--- config.mk ---
export PLATFORM = asap7
export DESIGN_NAME = pixel_frame_collector
export DESIGN_NICKNAME = d
export VERILOG_FILES = /design/src/rtl/pixel_frame_collector.sv
export SDC_FILE = /design/constraint.sdc
export NUM_CORES = 1
export LEC_CHECK = 0
export BUFFER_PORTS_ARGS = -buffer_cell BUFx3_ASAP7_75t_R
export CORE_UTILIZATION = 49
export CORNER = TC
export DETAILED_ROUTE_END_ITERATION = 6
export GPL_ROUTABILITY_DRIVEN = 0
export PLACE_DENSITY = 0.69
export SYNTH_ARGS = -nofsm -noshare
export SYNTH_HDL_FRONTEND = slang
export SYNTH_SLANG_ARGS = --single-unit
export TNS_END_PERCENT = 1
--- constraint.sdc ---
# times in ps, capacitances in fF
create_clock -name clk -period 830 [get_ports clk]
set_input_delay 41.5 -clock clk [delete_from_list [all_inputs] [get_ports clk]]
set_output_delay 41.5 -clock clk [all_outputs]
set_load 2 [all_outputs]
--- src/rtl/pixel_frame_collector.sv ---
// pixel_frame_collector
// Tags each incoming pipeline pixel with its (row, col) position and buffers
// it in a small FIFO so a back-pressuring sink can drain it. Frame markers
// (sof/eol/eof) are derived from the stored coordinates on the read side.
// Pixels arriving while the FIFO is full and not draining are dropped, and a
// sticky overflow flag is raised. Dropped pixels still advance the position
// counters, so the frame geometry stays aligned.

module pixel_frame_collector #(
    parameter int FRAME_W    = 510,
    parameter int FRAME_H    = 510,
    parameter int FIFO_DEPTH = 16,
    localparam int COL_W     = (FRAME_W > 1) ? $clog2(FRAME_W) : 1,
    localparam int ROW_W     = (FRAME_H > 1) ? $clog2(FRAME_H) : 1,
    localparam int LVL_W     = $clog2(FIFO_DEPTH + 1)
) (
    input  logic             clk,
    input  logic             rstN,
    input  logic [7:0]       pixel_in,
    input  logic             pixel_in_valid,
    output logic [7:0]       pixel_out,
    output logic             pixel_out_valid,
    input  logic             pixel_out_ready,
    output logic [COL_W-1:0] pixel_out_col,
    output logic [ROW_W-1:0] pixel_out_row,
    output logic             pixel_out_sof,
    output logic             pixel_out_eol,
    output logic             pixel_out_eof,
    output logic             frame_done,
    output logic             overflow,
    output logic [LVL_W-1:0] fifo_level
);

    localparam int PTR_W = (FIFO_DEPTH > 1) ? $clog2(FIFO_DEPTH) : 1;

    localparam logic [0:0] ST_IDLE = 1'b0;
    localparam logic [0:0] ST_RECV = 1'b1;

    typedef struct packed {
        logic [7:0]       pix;
        logic [ROW_W-1:0] row;
        logic [COL_W-1:0] col;
    } entry_t;

    entry_t           r_mem [FIFO_DEPTH];
    logic [PTR_W-1:0] r_wr_ptr;
    logic [PTR_W-1:0] r_rd_ptr;
    logic [LVL_W-1:0] r_count;
    logic [COL_W-1:0] r_col;
    logic [ROW_W-1:0] r_row;
    logic [0:0]       r_state;
    logic             r_overflow;
    logic             r_frame_done;

    logic             w_empty;
    logic             w_full;
    logic             w_pop;
    logic             w_push;
    logic             w_last_col;
    logic             w_last_row;
    logic             w_frame_end;
    entry_t           w_head;
    logic             w_head_sof;
    logic             w_head_eol;
    logic             w_head_eof;

    assign w_empty     = (r_count == '0);
    assign w_full      = (r_count == LVL_W'(FIFO_DEPTH));
    // A pop frees a slot on the same edge, so a full FIFO can still accept.
    assign w_pop       = !w_empty && pixel_out_ready;
    assign w_push      = pixel_in_valid && (!w_full || w_pop);

    assign w_last_col  = (r_col == COL_W'(FRAME_W - 1));
    assign w_last_row  = (r_row == ROW_W'(FRAME_H - 1));
    assign w_frame_end = w_last_col && w_last_row;

    assign w_head      = r_mem[r_rd_ptr];
    assign w_head_sof  = (w_head.row == '0) && (w_head.col == '0);
    assign w_head_eol  = (w_head.col == COL_W'(FRAME_W - 1));
    assign w_head_eof  = w_head_eol && (w_head.row == ROW_W'(FRAME_H - 1));

    // Storage array: written on push only.
    // NOTE: the data array carries no reset; occupancy is tracked by the
    // pointers and count, so stale contents are never presented as valid.
    always_ff @(posedge clk) begin
        if (rstN && w_push) begin
            r_mem[r_wr_ptr] <= '{pix: pixel_in, row: r_row, col: r_col};
        end
    end

    // FIFO pointers and exact occupancy count.
    // NOTE: all sequential state uses non-blocking assignments so every
    // register samples the pre-edge values of its neighbours.
    always_ff @(posedge clk) begin
        if (!rstN) begin
            r_wr_ptr <= '0;
            r_rd_ptr <= '0;
            r_count  <= '0;
        end else begin
            if (w_push) r_wr_ptr <= r_wr_ptr + 1'b1;
            if (w_pop)  r_rd_ptr <= r_rd_ptr + 1'b1;
            case ({w_push, w_pop})
                2'b10:   r_count <= r_count + 1'b1;
                2'b01:   r_count <= r_count - 1'b1;
                default: r_count <= r_count;
            endcase
        end
    end

    // Write-side position counters; advance on every valid, stored or dropped.
    always_ff @(posedge clk) begin
        if (!rstN) begin
            r_col <= '0;
            r_row <= '0;
        end else if (pixel_in_valid) begin
            if (w_last_col) begin
                r_col <= '0;
                r_row <= w_last_row ? '0 : r_row + 1'b1;
            end else begin
                r_col <= r_col + 1'b1;
            end
        end
    end

    // Frame receive FSM: RECV while a frame is partially received.
    always_ff @(posedge clk) begin
        if (!rstN) begin
            r_state <= ST_IDLE;
        end else if (pixel_in_valid) begin
            case (r_state)
                ST_IDLE: r_state <= w_frame_end ? ST_IDLE : ST_RECV;
                ST_RECV: r_state <= w_frame_end ? ST_IDLE : ST_RECV;
                default: r_state <= ST_IDLE;
            endcase
        end
    end

    // Sticky drop flag and end-of-frame pulse following the eof handshake.
    always_ff @(posedge clk) begin
        if (!rstN) begin
            r_overflow   <= 1'b0;
            r_frame_done <= 1'b0;
        end else begin
            if (pixel_in_valid && !w_push) r_overflow <= 1'b1;
            r_frame_done <= w_pop && w_head_eof;
        end
    end

    // Outputs are forced to zero while empty so nothing stale leaks out.
    assign pixel_out_valid = !w_empty;
    assign pixel_out       = w_empty ? 8'h00 : w_head.pix;
    assign pixel_out_col   = w_empty ? '0 : w_head.col;
    assign pixel_out_row   = w_empty ? '0 : w_head.row;
    assign pixel_out_sof   = !w_empty && w_head_sof;
    assign pixel_out_eol   = !w_empty && w_head_eol;
    assign pixel_out_eof   = !w_empty && w_head_eof;
    assign frame_done      = r_frame_done;
    assign overflow        = r_overflow;
    assign fifo_level      = r_count;

endmodule

======== Word-level counts from Yosys, hierarchy flattened ========
Memories as Yosys holds them, arrays and structs flattened. A register that Yosys moved wholly into a read port is not among the register bits.
Cells that the tools add are included.
word-level totals
  flip-flop bits (word level) ............. 33
  RAM bits ................................ 416
  word-level logic and storage cells ...... 50
  memories ................................ 1
  input bits .............................. 12
  output and inout port bits .............. 37
operators by class
  reduce and logical (&&, ||, !) cells .... 19
  mux-type cells .......................... 10
  equality and inequality tests ........... 7
  $add $sub $neg .......................... 6
memories
  memory  words  width  rd ports  clocked after memory_dff  write ports  line  source
  r_mem   16     26     1         1                         1            45    entry_t r_mem [FIFO_DEPTH];
operator list
  operator                                                             number
  9-bit == test (second input constant)                                4
  9-bit two-way mux                                                    4
  9-bit by 1-bit adder with 9-bit output (second input constant)       2
  9-bit zero test                                                      2
  1-bit logical AND                                                    10
  5-bit case mux with 2 select lines                                   1
  4-bit by 1-bit adder with 4-bit output (second input constant)       2
  4-bit two-way mux                                                    2
  8-bit two-way mux                                                    1
  5-bit by 1-bit adder with 5-bit output (second input constant)       1
  5-bit == test (second input constant)                                1
  5-bit zero test                                                      1
  5-bit by 1-bit subtractor with 5-bit output (second input constant)  1
  1-bit zero test                                                      3
  2-bit by 1-bit == test with 1-bit output (second input constant)     1
  2-bit == test (second input constant)                                1
  1-bit two-way mux                                                    2
  2-bit AND reduction                                                  1
  2-bit nonzero test                                                   1
  1-bit logical OR                                                     1

======== Logic depth before layout (Yosys ltp) ========
Gate-level depths: netlist of run 1.
  depth in word-level cells ............... 8
  depth in mapped cells ................... 13
  mapped depth without buffers ............ 12

======== Worst setup path after synthesis of run 1 ========
OpenSTA, ideal clock, no wires.
  path type ............................... reg2reg
  start point ............................. reg r_count[3], in the netlist fifo_level[3]
  end point ............................... reg r_count[3], in the netlist fifo_level[3]
  library setup time ...................... 17.2 ps
  period minus slack after synthesis ...... 384.0 ps
  arrival ................................. 366.8 ps
  stages on the path, launching flop included .. 14
  path buffers ............................ 1
  setup slack ............................. 446.0 ps
  data required time ...................... 812.8 ps
  path through ............................ DFFHQNx1 > AND4x1 > AND2x2 > INVx1 > AND3x1 > BUFx2 > FAx1 > INVx1 > FAx1 > INVx1 > AND2x2 > AO21x1 > XNOR2x2 > AND2x2
on the way
  longest elaborated chain between the ends .. 7
  elaborated cells between the ends (all ways) .. 13
  classes of those cells .................. add/sub: 2; eq/ne: 3; mux: 1; reduce/logical: 7
ends and longest elaborated chain
  item                                                                       line  source
  from (decl)                                                                48    logic [LVL_W-1:0] r_count;
  from (signal assigned)                                                     103   2'b10: r_count <= r_count + 1'b1;
  from (signal assigned)                                                     104   2'b01: r_count <= r_count - 1'b1;
  from (signal assigned)                                                     105   default: r_count <= r_count;
  5-bit zero test                                                            67    assign w_empty = (r_count == '0);
  1-bit zero test                                                            70    assign w_pop = !w_empty && pixel_out_ready;
  1-bit logical AND                                                          70
  1-bit logical OR                                                           71    assign w_push = pixel_in_valid && (!w_full || w_pop);
  1-bit logical AND                                                          71
  2-bit by 1-bit == test with 1-bit output or 2-bit == test (tied branches)  102   case ({w_push, w_pop})
  5-bit case mux with 2 select lines or 2-bit nonzero test (tied branches)   -
Parallel ways exist; a longest one is shown, timed or not.
A chain may end at the register's enable or synchronous reset.

==> results.py, run 1 <==
metrics = {
    "die": {
        "floorplan.die_area_sq_um": 740,
        "die_w_um": 27.2,
        "core_region_area_sq_um": 632,
        "boundaryPins": 49,
        "fp-row-count": 93,
        "start_util_pct": 49.2,
        "floorplan.die.height_um": 27.2,
    },
    "place": {
        "numPortBuffers": 48,
        "detailedPlacementHpwl_um": 4210,
        "placed_cells": 2510,
    },
    "worst_setup_path": {
        "crit_chain": "BUFx6f > AND2x2 > AO21x1 > AO22x1 > OR3x1 > NAND2x1 > AND5x1 > AND3x1 > BUFx3",
        "worst_path_largest_cell_delay_ps": 103,
        "crit_path_top_delay_cell": "DFFHQNx3_ASAP7_75t_R",
        "timing_worst_setup_path_type": "reg -> out",
        "endpoint_kind": "output port",
        "cp_data_arrival_time_ps": 614,
        "ff_to_ff_setup_slack_ps": 302,
        "worst-path-max-fanout": 122,
        "required_ps": 789,
        "critPathLaunchType": "flop",
    },
    "routing": {
        "detail-route-antenna-nets": 0,
        "detailedRoute.firstIterationViolations": 670,
        "postRouteWirelength_um": 7050,
        "vias": 21334,
        "routed_via_density": 8.26,
        "m4WireLength_um": 687,
        "dr_drc_count": 0,
        "detail_route.wl_per_cell_um": 2.73,
        "m2_length_um": 2750,
        "routed-wl-m3_um": 3490,
        "drt-pass1-iter-count": 4,
    },
    "clock_tree": {
        "clkTransAtPathRegs_ps": 21,
        "tritoncts.num_buffers": 26,
        "clkLatencyLatePin_ps": 100,
        "max-clock-path-buffers": 3,
        "cts_setup_buffers": 0,
        "clock_sinks": 453,
        "cts.htree.levels": 1,
        "cts.root.buffer_cell": "BUFx8_ASAP7_75t_R",
        "tritoncts": "built",
    },
    "timing": {
        "max_freq_mhz": 1530,
        "relSlewSlack_pct": -4.63,
        "fin_skew_ps": 11.9,
        "final_layout_worst_hold_slack_ps": 2.76,
        "final.min_clock_period_ps": 655,
        "hold_viol_final": 0,
        "slew_violations": 27,
        "setup_viol": 0,
        "worst_pin_slew_ps": 335,
        "rsz_0062_raised_after_global_routing": "false",
        "min_period_over_period_pct": 78.9,
        "setup_total_negative_slack_ps": 0,
    },
    "yosys": {
        "synth_top_cells_by_area": "DFFHQNx1_ASAP7_75t_R 42%, AND3x1_ASAP7_75t_R 8.3%, NAND2x1_ASAP7_75t_R 7.6%",
        "synth_top_cell_area_share_pct": 42.5,
        "postSynthNetCount": 2445,
        "post_synth.cell_area_avg_sq_um": 0.128,
        "synth_seq_cells": 453,
        "post_synth_instance_area_sq_um": 311,
        "synth.distinct_cells": 31,
        "synth_largest_area_cell": "DFFHQNx1_ASAP7_75t_R",
        "portion_of_the_post_synthesis_area_used_by_sequential_elements_pct": 42.5,
        "synth.yosys.warnings": 1,
        "post_synth_inst_count": 2431,
    },
    "global_routing": {
        "grt_usage_pct": 11.2,
        "grt_start_max_net_pins": 134,
        "grt_pass1_vias": 19075,
        "grt.overflow.total": 0,
        "grt_pass1_wl_um": 10600,
    },
    "run_status": {
        "outcome": "complete, but fails checks",
        "violations": "max-slew violations",
    },
    "power": {
        "p_switching_uw": 649,
        "power.share.sequential_pct": 42.1,
        "p_int_mw": 1.46,
        "post-layout-total-power_mw": 2.11,
        "combPwrFrac_pct": 34.7,
        "cellPowerDensity_nw_per_um2": 6570,
        "worst_ir_drop_vdd_mv": 2.73,
        "power.static_leakage_nw": 308,
        "power.switching_fraction_pct": 30.8,
        "share_clk_of_total_power_pct": 23.2,
    },
    "layout": {
        "num-nets-final": 2348,
        "diodes": 0,
        "fill_cells": 3103,
        "synthToLayoutAreaGrowth_pct": 3.12,
        "final_cell_count_no_fill": 2584,
        "post_route_cells_drive_above_1_share_pct": 24.2,
    },
    "hold_path": {
        "hold_crit_class": "in -> reg",
    },
    "job": {
        "cap_violations": 0,
    },
}
[sequential cells by signal (all words and copies together), names as in the netlist, named ones only]
signal	count
r_mem	416
r_wr_ptr	4
frame_done	1
fifo_level	5
overflow	1
r_rd_ptr	4
r_col	9
r_row	9
[timing repair]
item                       CTS  global route
setup endpoints to repair    0             0
hold buffers                29             0
resized for setup            0             0
hold endpoints to repair   150             0
[cells in the final DEF (no fill, tap or decap), types with 2 or more instances in the layout]
| cell type | count |
|---|---|
| AND2x2_ASAP7_75t_R | 115 |
| AND2x4_ASAP7_75t_R | 2 |
| AND3x1_ASAP7_75t_R | 295 |
| AND4x1_ASAP7_75t_R | 7 |
| AND5x1_ASAP7_75t_R | 3 |
| AO21x1_ASAP7_75t_R | 215 |
| AO22x1_ASAP7_75t_R | 30 |
| AOI21x1_ASAP7_75t_R | 189 |
| AOI22x1_ASAP7_75t_R | 2 |
| BUFx10_ASAP7_75t_R | 4 |
| BUFx16f_ASAP7_75t_R | 24 |
| BUFx2_ASAP7_75t_R | 31 |
| BUFx3_ASAP7_75t_R | 64 |
| BUFx4f_ASAP7_75t_R | 4 |
| BUFx6f_ASAP7_75t_R | 6 |
| BUFx8_ASAP7_75t_R | 3 |
| DFFHQNx1_ASAP7_75t_R | 451 |
| DFFHQNx3_ASAP7_75t_R | 2 |
| FAx1_ASAP7_75t_R | 2 |
| INVx1_ASAP7_75t_R | 165 |
| INVx3_ASAP7_75t_R | 6 |
| NAND2x1_ASAP7_75t_R | 271 |
| NAND2x2_ASAP7_75t_R | 3 |
| NOR2x1_ASAP7_75t_R | 84 |
| OA211x2_ASAP7_75t_R | 146 |
| OA21x2_ASAP7_75t_R | 116 |
| OA33x2_ASAP7_75t_R | 18 |
| OAI21x1_ASAP7_75t_R | 6 |
| OR2x2_ASAP7_75t_R | 8 |
| OR3x1_ASAP7_75t_R | 52 |
| OR4x1_ASAP7_75t_R | 6 |
| OR5x1_ASAP7_75t_R | 2 |
| XNOR2x2_ASAP7_75t_R | 7 |
| XOR2x2_ASAP7_75t_R | 6 |
[kinds of logic (layout without fill, tap and decap cells)]
family,Yosys count,in the layout,synth area share (%)
AO/OA/AOI/OAI,724,724,24.9
XOR/XNOR,13,13,0.670
adder cells (fa/ha/maj),2,2,0.131
buffers and inverters,391,311,7.76
flip-flops,453,453,42.5
AND/OR/NAND/NOR,848,848,24.1
[synth_stat cells]
| library cell | number |
|---|---|
| AND2x2_ASAP7_75t_R | 115 |
| AND2x4_ASAP7_75t_R | 2 |
| AND3x1_ASAP7_75t_R | 295 |
| AND4x1_ASAP7_75t_R | 7 |
| AND5x1_ASAP7_75t_R | 3 |
| AO21x1_ASAP7_75t_R | 215 |
| AO21x2_ASAP7_75t_R | 1 |
| AO22x1_ASAP7_75t_R | 30 |
| AO32x1_ASAP7_75t_R | 1 |
| AOI21x1_ASAP7_75t_R | 189 |
| AOI22x1_ASAP7_75t_R | 2 |
| BUFx2_ASAP7_75t_R | 206 |
| BUFx3_ASAP7_75t_R | 15 |
| BUFx4f_ASAP7_75t_R | 1 |
| BUFx6f_ASAP7_75t_R | 3 |
| DFFHQNx1_ASAP7_75t_R | 453 |
| FAx1_ASAP7_75t_R | 2 |
| INVx1_ASAP7_75t_R | 166 |
| NAND2x1_ASAP7_75t_R | 271 |
| NAND2x2_ASAP7_75t_R | 3 |
| NOR2x1_ASAP7_75t_R | 84 |
| OA211x2_ASAP7_75t_R | 146 |
| OA21x2_ASAP7_75t_R | 116 |
| OA33x2_ASAP7_75t_R | 18 |
| OAI21x1_ASAP7_75t_R | 6 |
| OR2x2_ASAP7_75t_R | 8 |
| OR3x1_ASAP7_75t_R | 52 |
| OR4x1_ASAP7_75t_R | 6 |
| OR5x1_ASAP7_75t_R | 2 |
| XNOR2x2_ASAP7_75t_R | 7 |
| XOR2x2_ASAP7_75t_R | 6 |
[worst paths after layout]
check,from,endpoint,cells after the start
worst min register to register,r_mem[10][3]$_DFFE_PP_,r_mem[10][3]$_DFFE_PP_,1
worst max register to register,fifo_level[3]$_SDFFE_PN0P_,r_mem[5][0]$_DFFE_PP_,7
worst max-delay path,flop,pixel_out_eof,9
worst min-delay path,pixel_in[4],r_mem[15][22]$_DFFE_PP_,4
[final cells by class]
type                    instances  area [sq um]  share of cell area (%)
well taps                     233          6.79                    2.12
clock buffers                  37          9.89                    3.08
repair buffers                100          8.79                    2.74
multi-input cells            1587           155                    48.3
clock inverters                 8          1.02                   0.318
inverters                     166          7.29                    2.27
flip-flops and latches        453           132                    41.2
[metal layers]
| layer | part of all wire (%) | GRT usage [%] | vias to the layer above |
|---|---|---|---|
| M1 | - | - | 8066 |
| M2 | 39 | 27.6 | 11910 |
| M3 | 50 | 23.4 | 1267 |
| M4 | 9.7 | 2.00 | 91 |
| M5 | 1.6 | 1.34 | 0 |
| M6 | 0 | 0 | 0 |
| M7 | 0 | 0 | - |
[metrics by stage]
| stage | setup slack, ps | cell area (sq um) | util, % |
|---|---|---|---|
| 2_1_floorplan | 446 | 311 | - |
| 3_3_place_gp | 305 | 308 | 48.7 |
| 3_5_place_dp | 306 | 308 | 48.7 |
| 4_1_cts | 197 | 321 | 50.8 |
| 5_1_grt | 167 | 321 | 50.8 |
| 6_report | 175 | 321 | 50.8 |
[critical path: cells and delay by family, from the launching register on]
family	cells	cell delay (ps)
and+or+nand+nor	5	198
AOI/OAI and AO/OA	2	52
buffers and inverters	2	73
DFF	1	103
[power groups by stage]
stage	Clock [mW]	Combinational (mW)	Sequential (mW)
after CTS	0.492	0.728	0.888
after global placement	0	0.718	0.909
after detailed placement	0	0.722	0.910
after floorplan	0	0.604	0.896
final	0.490	0.732	0.887
after global routing	0.509	0.761	0.891
No activity file was read; power rests on OpenSTA's default activity.
==> run 2: changes to the inputs <==
==> constraint.sdc (replaced) <==
# times in ps, capacitances in fF
create_clock -name clk -period 660 [get_ports clk]
set_input_delay 33 -clock clk [delete_from_list [all_inputs] [get_ports clk]]
set_output_delay 33 -clock clk [all_outputs]
set_load 2 [all_outputs]
==> results.py, run 2 (same netlist as run 1, synthesis figures left out) <==
metrics = {
    "run_status": {
        "outcome": "finished clean",
    },
    "worst_setup_path": {
        "required_ps": 627,
        "endpoint_kind": "output port",
        "worst-path-max-fanout": 131,
        "cp_data_arrival_time_ps": 626,
        "critPathLaunchType": "flop",
        "timing_worst_setup_path_type": "reg -> out",
    },
    "layout": {
        "postLayoutCoreUtil_pct": 50.9,
        "multi_input_area_sq_um": 155,
        "largest_register_ff_count": 416,
        "num-nets-final": 2363,
        "regArea_sq_um": 132,
        "synthToLayoutAreaGrowth_pct": 3.37,
        "mostFrequentLayoutCells": "451 x DFFHQNx1_ASAP7_75t_R, 295 x AND3x1_ASAP7_75t_R, 271 x NAND2x1_ASAP7_75t_R, 215 x AO21x1_ASAP7_75t_R, 189 x AOI21x1_ASAP7_75t_R",
        "mostFrequentLayoutCell": "DFFHQNx1_ASAP7_75t_R",
        "top_regs": "r_mem x416, r_col x9, r_row x9",
        "fill_cells": 3058,
        "post_route_cells_drive_above_1_share_pct": 24.7,
        "largest-register": "r_mem",
        "diodes": 0,
    },
    "clock_tree": {
        "clkLatencyLatePin_ps": 99,
        "clock_sinks": 453,
        "tritoncts.num_buffers": 25,
        "cts.root.buffer_cell": "BUFx8_ASAP7_75t_R",
        "max-clock-path-buffers": 3,
        "tritoncts": "built",
        "cts_setup_buffers": 0,
        "cts.htree.levels": 1,
        "cts.repair.resized": 0,
        "clkTransAtPathRegs_ps": 16,
    },
    "hold_path": {
        "hold_crit_class": "in -> reg",
    },
    "timing": {
        "relSlewSlack_pct": 4.35,
        "rsz_0062_raised_after_global_routing": "false",
        "slew_violations": 0,
        "hold_viol_final": 0,
        "setup_viol": 0,
        "max_freq_mhz": 1520,
        "fin_skew_ps": 11.4,
        "finalWorstSetupSlack_ps": 1.24,
        "setup_total_negative_slack_ps": 0,
        "min_period_over_period_pct": 99.8,
        "worst_pin_slew_ps": 306,
        "final_layout_worst_hold_slack_ps": 4.42,
        "final.min_clock_period_ps": 659,
    },
    "routing": {
        "detailedRoute.firstIterationViolations": 582,
        "routed_via_density": 8.40,
        "postRouteWirelength_um": 7290,
        "dr_drc_count": 0,
        "vias": 21815,
        "detail_route.wl_per_cell_um": 2.81,
        "detail-route-antenna-nets": 0,
        "drt-pass1-iter-count": 6,
    },
    "global_routing": {
        "grt_pass1_wl_um": 10900,
        "grt_pass1_vias": 19286,
        "grt_usage_pct": 11.6,
        "grt.overflow.total": 0,
        "grt_start_max_net_pins": 148,
    },
    "place": {
        "dpl_worst_slack_ps": 181,
        "numPortBuffers": 48,
        "detailedPlacementHpwl_um": 4390,
    },
    "power": {
        "worst_ir_drop_vdd_mv": 3.54,
        "post-layout-total-power_mw": 2.63,
        "power.switching_fraction_pct": 30.8,
        "cellPowerDensity_nw_per_um2": 8170,
        "p_int_mw": 1.82,
        "p_switching_uw": 810,
        "share_clk_of_total_power_pct": 22.4,
        "power.static_leakage_nw": 310,
        "power.share.sequential_pct": 42.4,
        "combPwrFrac_pct": 35.2,
    },
    "die": {
        "boundaryPins": 49,
        "core_region_area_sq_um": 632,
        "floorplan.die.height_um": 27.2,
        "die_w_um": 27.2,
        "fp-row-count": 93,
        "start_util_pct": 49.2,
        "floorplan.die_area_sq_um": 740,
    },
    "job": {
        "cap_violations": 0,
    },
}
## run 2: changes by cell type in the layout (fill, tap and decap cells not counted), moves of 2 or more
cell / change
BUFx16f_ASAP7_75t_R: -2
BUFx2_ASAP7_75t_R: +5
BUFx10_ASAP7_75t_R: +5
BUFx3_ASAP7_75t_R: +9
## run 2: what timing repair did
action | 4_1_cts | 5_1_grt
hold buffers | 34 | 0
endpoints found under the setup margin | 0 | 0
endpoints found under the hold margin | 150 | 0
## run 2: per-stage QoR
step,instance area [sq um],cells
floorplan,311,2431
global placement,309,2521
detailed placement,309,2521
CTS,322,2598
global route,322,2598
finish,322,2598
## run 2: critical path, cell delays in order, from the launching register on
cell and delay (ps):
DFFHQNx3_ASAP7_75t_R 124, BUFx10_ASAP7_75t_R 62, OA211x2_ASAP7_75t_R 99, OA211x2_ASAP7_75t_R 37, OA21x2_ASAP7_75t_R 28, AND5x1_ASAP7_75t_R 37
AND2x2_ASAP7_75t_R 29, BUFx3_ASAP7_75t_R 19
## run 2: path summary, 6_finish.rpt
check | from | to | slack [ps] | cells past startpoint
min | pixel_out_ready | flop | 4 | 5
min reg2reg | r_mem[2][6]$_DFFE_PP_ | r_mem[2][6]$_DFFE_PP_ | 52 | 1
max reg2reg | flop | frame_done$_SDFF_PN0_ | 151 | 6
max | flop | pixel_out_eol | 1 | 7
## run 2: power by group through the flow
stage	Combinational [mW]	Sequential, mW	Clock (mW)
after CTS	0.920	1.12	0.588
after detailed placement	0.911	1.14	0
final	0.925	1.11	0.587
after floorplan	0.759	1.13	0
after global routing	0.960	1.12	0.610
after global placement	0.908	1.14	0
## run 2: per-layer routing
layer	GRT usage, %	vias up	wire (um)
M1	-	8094	-
M3	24.5	1347	3650
M4	1.70	85	707
M6	0	0	0
M7	0	-	0
M2	28.4	12289	2820
M5	1.38	0	112
## run 2: area by class of cell
class | instances | area share (%)
repair buffers | 116 | 3.22
inverters | 166 | 2.27
well taps | 233 | 2.11
clock inverters | 7 | 0.254
flip-flops and latches | 453 | 41.1
clock buffers | 36 | 2.89
multi-input cells | 1587 | 48.1
==> run 3: changes to the inputs <==
--- a/config.mk
+++ b/config.mk
@@ -6,11 +6,12 @@
 export NUM_CORES = 1
 export LEC_CHECK = 0
 export BUFFER_PORTS_ARGS = -buffer_cell BUFx3_ASAP7_75t_R
-export CORE_UTILIZATION = 49
+export CORE_UTILIZATION = 50
 export CORNER = TC
 export DETAILED_ROUTE_END_ITERATION = 6
 export GPL_ROUTABILITY_DRIVEN = 0
-export PLACE_DENSITY = 0.69
+export PLACE_DENSITY = 0.7
+export RECOVER_POWER = 25
 export SYNTH_ARGS = -nofsm -noshare
 export SYNTH_HDL_FRONTEND = slang
 export SYNTH_SLANG_ARGS = --single-unit
==> results.py, run 3 (same netlist as run 1, synthesis figures left out) <==
metrics = {
    "place": {
        "numPortBuffers": 48,
        "postPlaceCellArea_sq_um": 308,
        "dpl_worst_slack_ps": 181,
        "detailedPlacementHpwl_um": 4390,
    },
    "clock_tree": {
        "tritoncts": "built",
        "tritoncts.num_buffers": 25,
        "max-clock-path-buffers": 3,
        "clkTransAtPathRegs_ps": 18,
        "clkLatencyLatePin_ps": 98,
        "cts.root.buffer_cell": "BUFx8_ASAP7_75t_R",
        "clock_sinks": 453,
        "cts.htree.levels": 1,
    },
    "timing": {
        "rsz_0062_raised_after_global_routing": "false",
        "slew_violations": 79,
        "relSlewSlack_pct": -20.2,
        "max_freq_mhz": 1540,
        "worst_pin_slew_ps": 385,
        "final_layout_worst_hold_slack_ps": 7.34,
        "setup_viol": 0,
        "hold_viol_final": 0,
        "min_period_over_period_pct": 98.3,
        "fin_skew_ps": 9.48,
        "finalWorstSetupSlack_ps": 10.9,
        "setup_total_negative_slack_ps": 0,
        "final.min_clock_period_ps": 649,
    },
    "worst_setup_path": {
        "required_ps": 627,
        "crit_chain": "BUFx10 > OA211x2 > OA33x2 > AND2x2 > OR4x1 > NOR2x1 > AND4x1 > BUFx3",
        "timing.critical_path.max_delay_family": "compound AO/OA/AOI/OAI gates",
        "timing_worst_setup_path_type": "reg -> out",
        "ff_to_ff_setup_slack_ps": 153,
        "endpoint_kind": "output port",
        "worst-path-max-fanout": 145,
        "critPathLaunchType": "flop",
        "cp_data_arrival_time_ps": 616,
        "crit_path_top_delay_cell": "DFFHQNx3_ASAP7_75t_R",
        "worst_path_largest_cell_delay_ps": 104,
        "crit_buf_inv": 2,
    },
    "job": {
        "cap_violations": 0,
    },
    "power": {
        "p_int_mw": 1.86,
        "power.switching_fraction_pct": 30.5,
        "combPwrFrac_pct": 34.5,
        "p_switching_uw": 819,
        "cellPowerDensity_nw_per_um2": 8340,
        "power.share.sequential_pct": 41.6,
        "share_clk_of_total_power_pct": 24.0,
        "worst_ir_drop_vdd_mv": 3.50,
        "power.static_leakage_nw": 311,
    },
    "run_status": {
        "outcome": "complete, but fails checks",
        "violations": "max-slew violations",
    },
    "global_routing": {
        "grt_pass1_vias": 19054,
        "grt_start_max_net_pins": 146,
        "grt_usage_pct": 11.6,
        "grt.overflow.total": 0,
        "grt_pass1_wl_um": 10800,
    },
    "layout": {
        "num-nets-final": 2368,
        "finish.instance_area_sq_um": 321,
        "postLayoutCoreUtil_pct": 52.0,
        "largest_register_ff_count": 416,
        "synthToLayoutAreaGrowth_pct": 3.32,
        "fill_cells": 2995,
        "mostFrequentLayoutCells": "451 x DFFHQNx1_ASAP7_75t_R, 295 x AND3x1_ASAP7_75t_R, 272 x NAND2x1_ASAP7_75t_R, 216 x AO21x1_ASAP7_75t_R, 189 x AOI21x1_ASAP7_75t_R",
        "mostFrequentLayoutCell": "DFFHQNx1_ASAP7_75t_R",
        "diodes": 0,
        "post_route_cells_drive_above_1_share_pct": 24.8,
        "largest-register": "r_mem",
        "top_regs": "r_mem x416, r_col x9, r_row x9",
    },
    "routing": {
        "postRouteWirelength_um": 7260,
        "vias": 21691,
        "m4WireLength_um": 746,
        "detail-route-antenna-nets": 0,
        "dr_drc_count": 0,
        "detail_route.wl_per_cell_um": 2.84,
        "detailedRoute.firstIterationViolations": 570,
        "m2_length_um": 2840,
        "routed_via_density": 8.49,
        "routed-wl-m3_um": 3540,
        "drt-pass1-iter-count": 4,
    },
    "hold_path": {
        "hold_crit_class": "in -> reg",
    },
    "die": {
        "fp-row-count": 92,
        "boundaryPins": 49,
        "floorplan.die_area_sq_um": 726,
        "die_w_um": 26.9,
        "floorplan.die.height_um": 26.9,
        "core_region_area_sq_um": 618,
        "start_util_pct": 50.3,
    },
}
[run 3: cell count changes in the layout (fill, tap and decap cells not counted), sizes merged]
cell | previous run | this run
BUF | 152 | 161
INV | 172 | 170
[run 3: what timing repair did]
action,in CTS,in global routing
resized for setup,0,0
hold buffers,33,0
endpoints found under the setup margin,0,0
setup buffers,0,0
hold endpoints to repair,151,0
[run 3: layout make-up]
type	count	area, sq um	area share (%)
Tap cell	184	5.37	1.67
Clock inverter	5	0.671	0.209
Sequential cell	453	132	41.1
Multi-Input combinational cell	1587	155	48.1
Clock buffer	40	10.8	3.37
Inverter	166	7.29	2.27
Timing Repair Buffer	121	10.3	3.22
[run 3: layer usage]
| metal | GRT usage (%) | share of wire [%] | up-vias |
|---|---|---|---|
| M1 | - | - | 8107 |
| M2 | 29.6 | 39 | 12135 |
| M3 | 23.8 | 49 | 1361 |
| M4 | 1.54 | 10 | 88 |
| M5 | 1.43 | 1.7 | 0 |
| M6 | 0 | 0 | 0 |
| M7 | 0 | 0 | - |
[run 3: final timing paths]
check | from | endpoint | depth (start not counted)
hold reg to reg | r_mem[4][6]$_DFFE_PP_ | r_mem[4][6]$_DFFE_PP_ | 1
setup reg to reg | flop | frame_done$_SDFF_PN0_ | 8
setup / recovery | flop | pixel_out_sof | 8
hold / removal | pixel_out_ready | overflow$_SDFFE_PN0P_ | 5
[run 3: stage by stage]
step / power [mW] / instances
after floorplan: 1.89 / 2431
after global placement: 2.05 / 2478
after detailed placement: 2.06 / 2478
after CTS: 2.68 / 2556
after global routing: 2.74 / 2556
final: 2.68 / 2556
[run 3: worst min-delay path: stages]
cell and delay [ps]:
BUFx2_ASAP7_75t_R 14, BUFx3_ASAP7_75t_R 20, NOR2x1_ASAP7_75t_R 12, AND3x1_ASAP7_75t_R 17, OA21x2_ASAP7_75t_R 22
[run 3: power by group through the flow]
stage	clock network [mW]	logic [mW]	registers, mW
2_1_floorplan	0	0.759	1.13
3_3_place_gp	0	0.907	1.14
3_5_place_dp	0	0.912	1.14
4_1_cts	0.642	0.920	1.12
5_1_grt	0.665	0.957	1.12
6_report	0.642	0.924	1.12
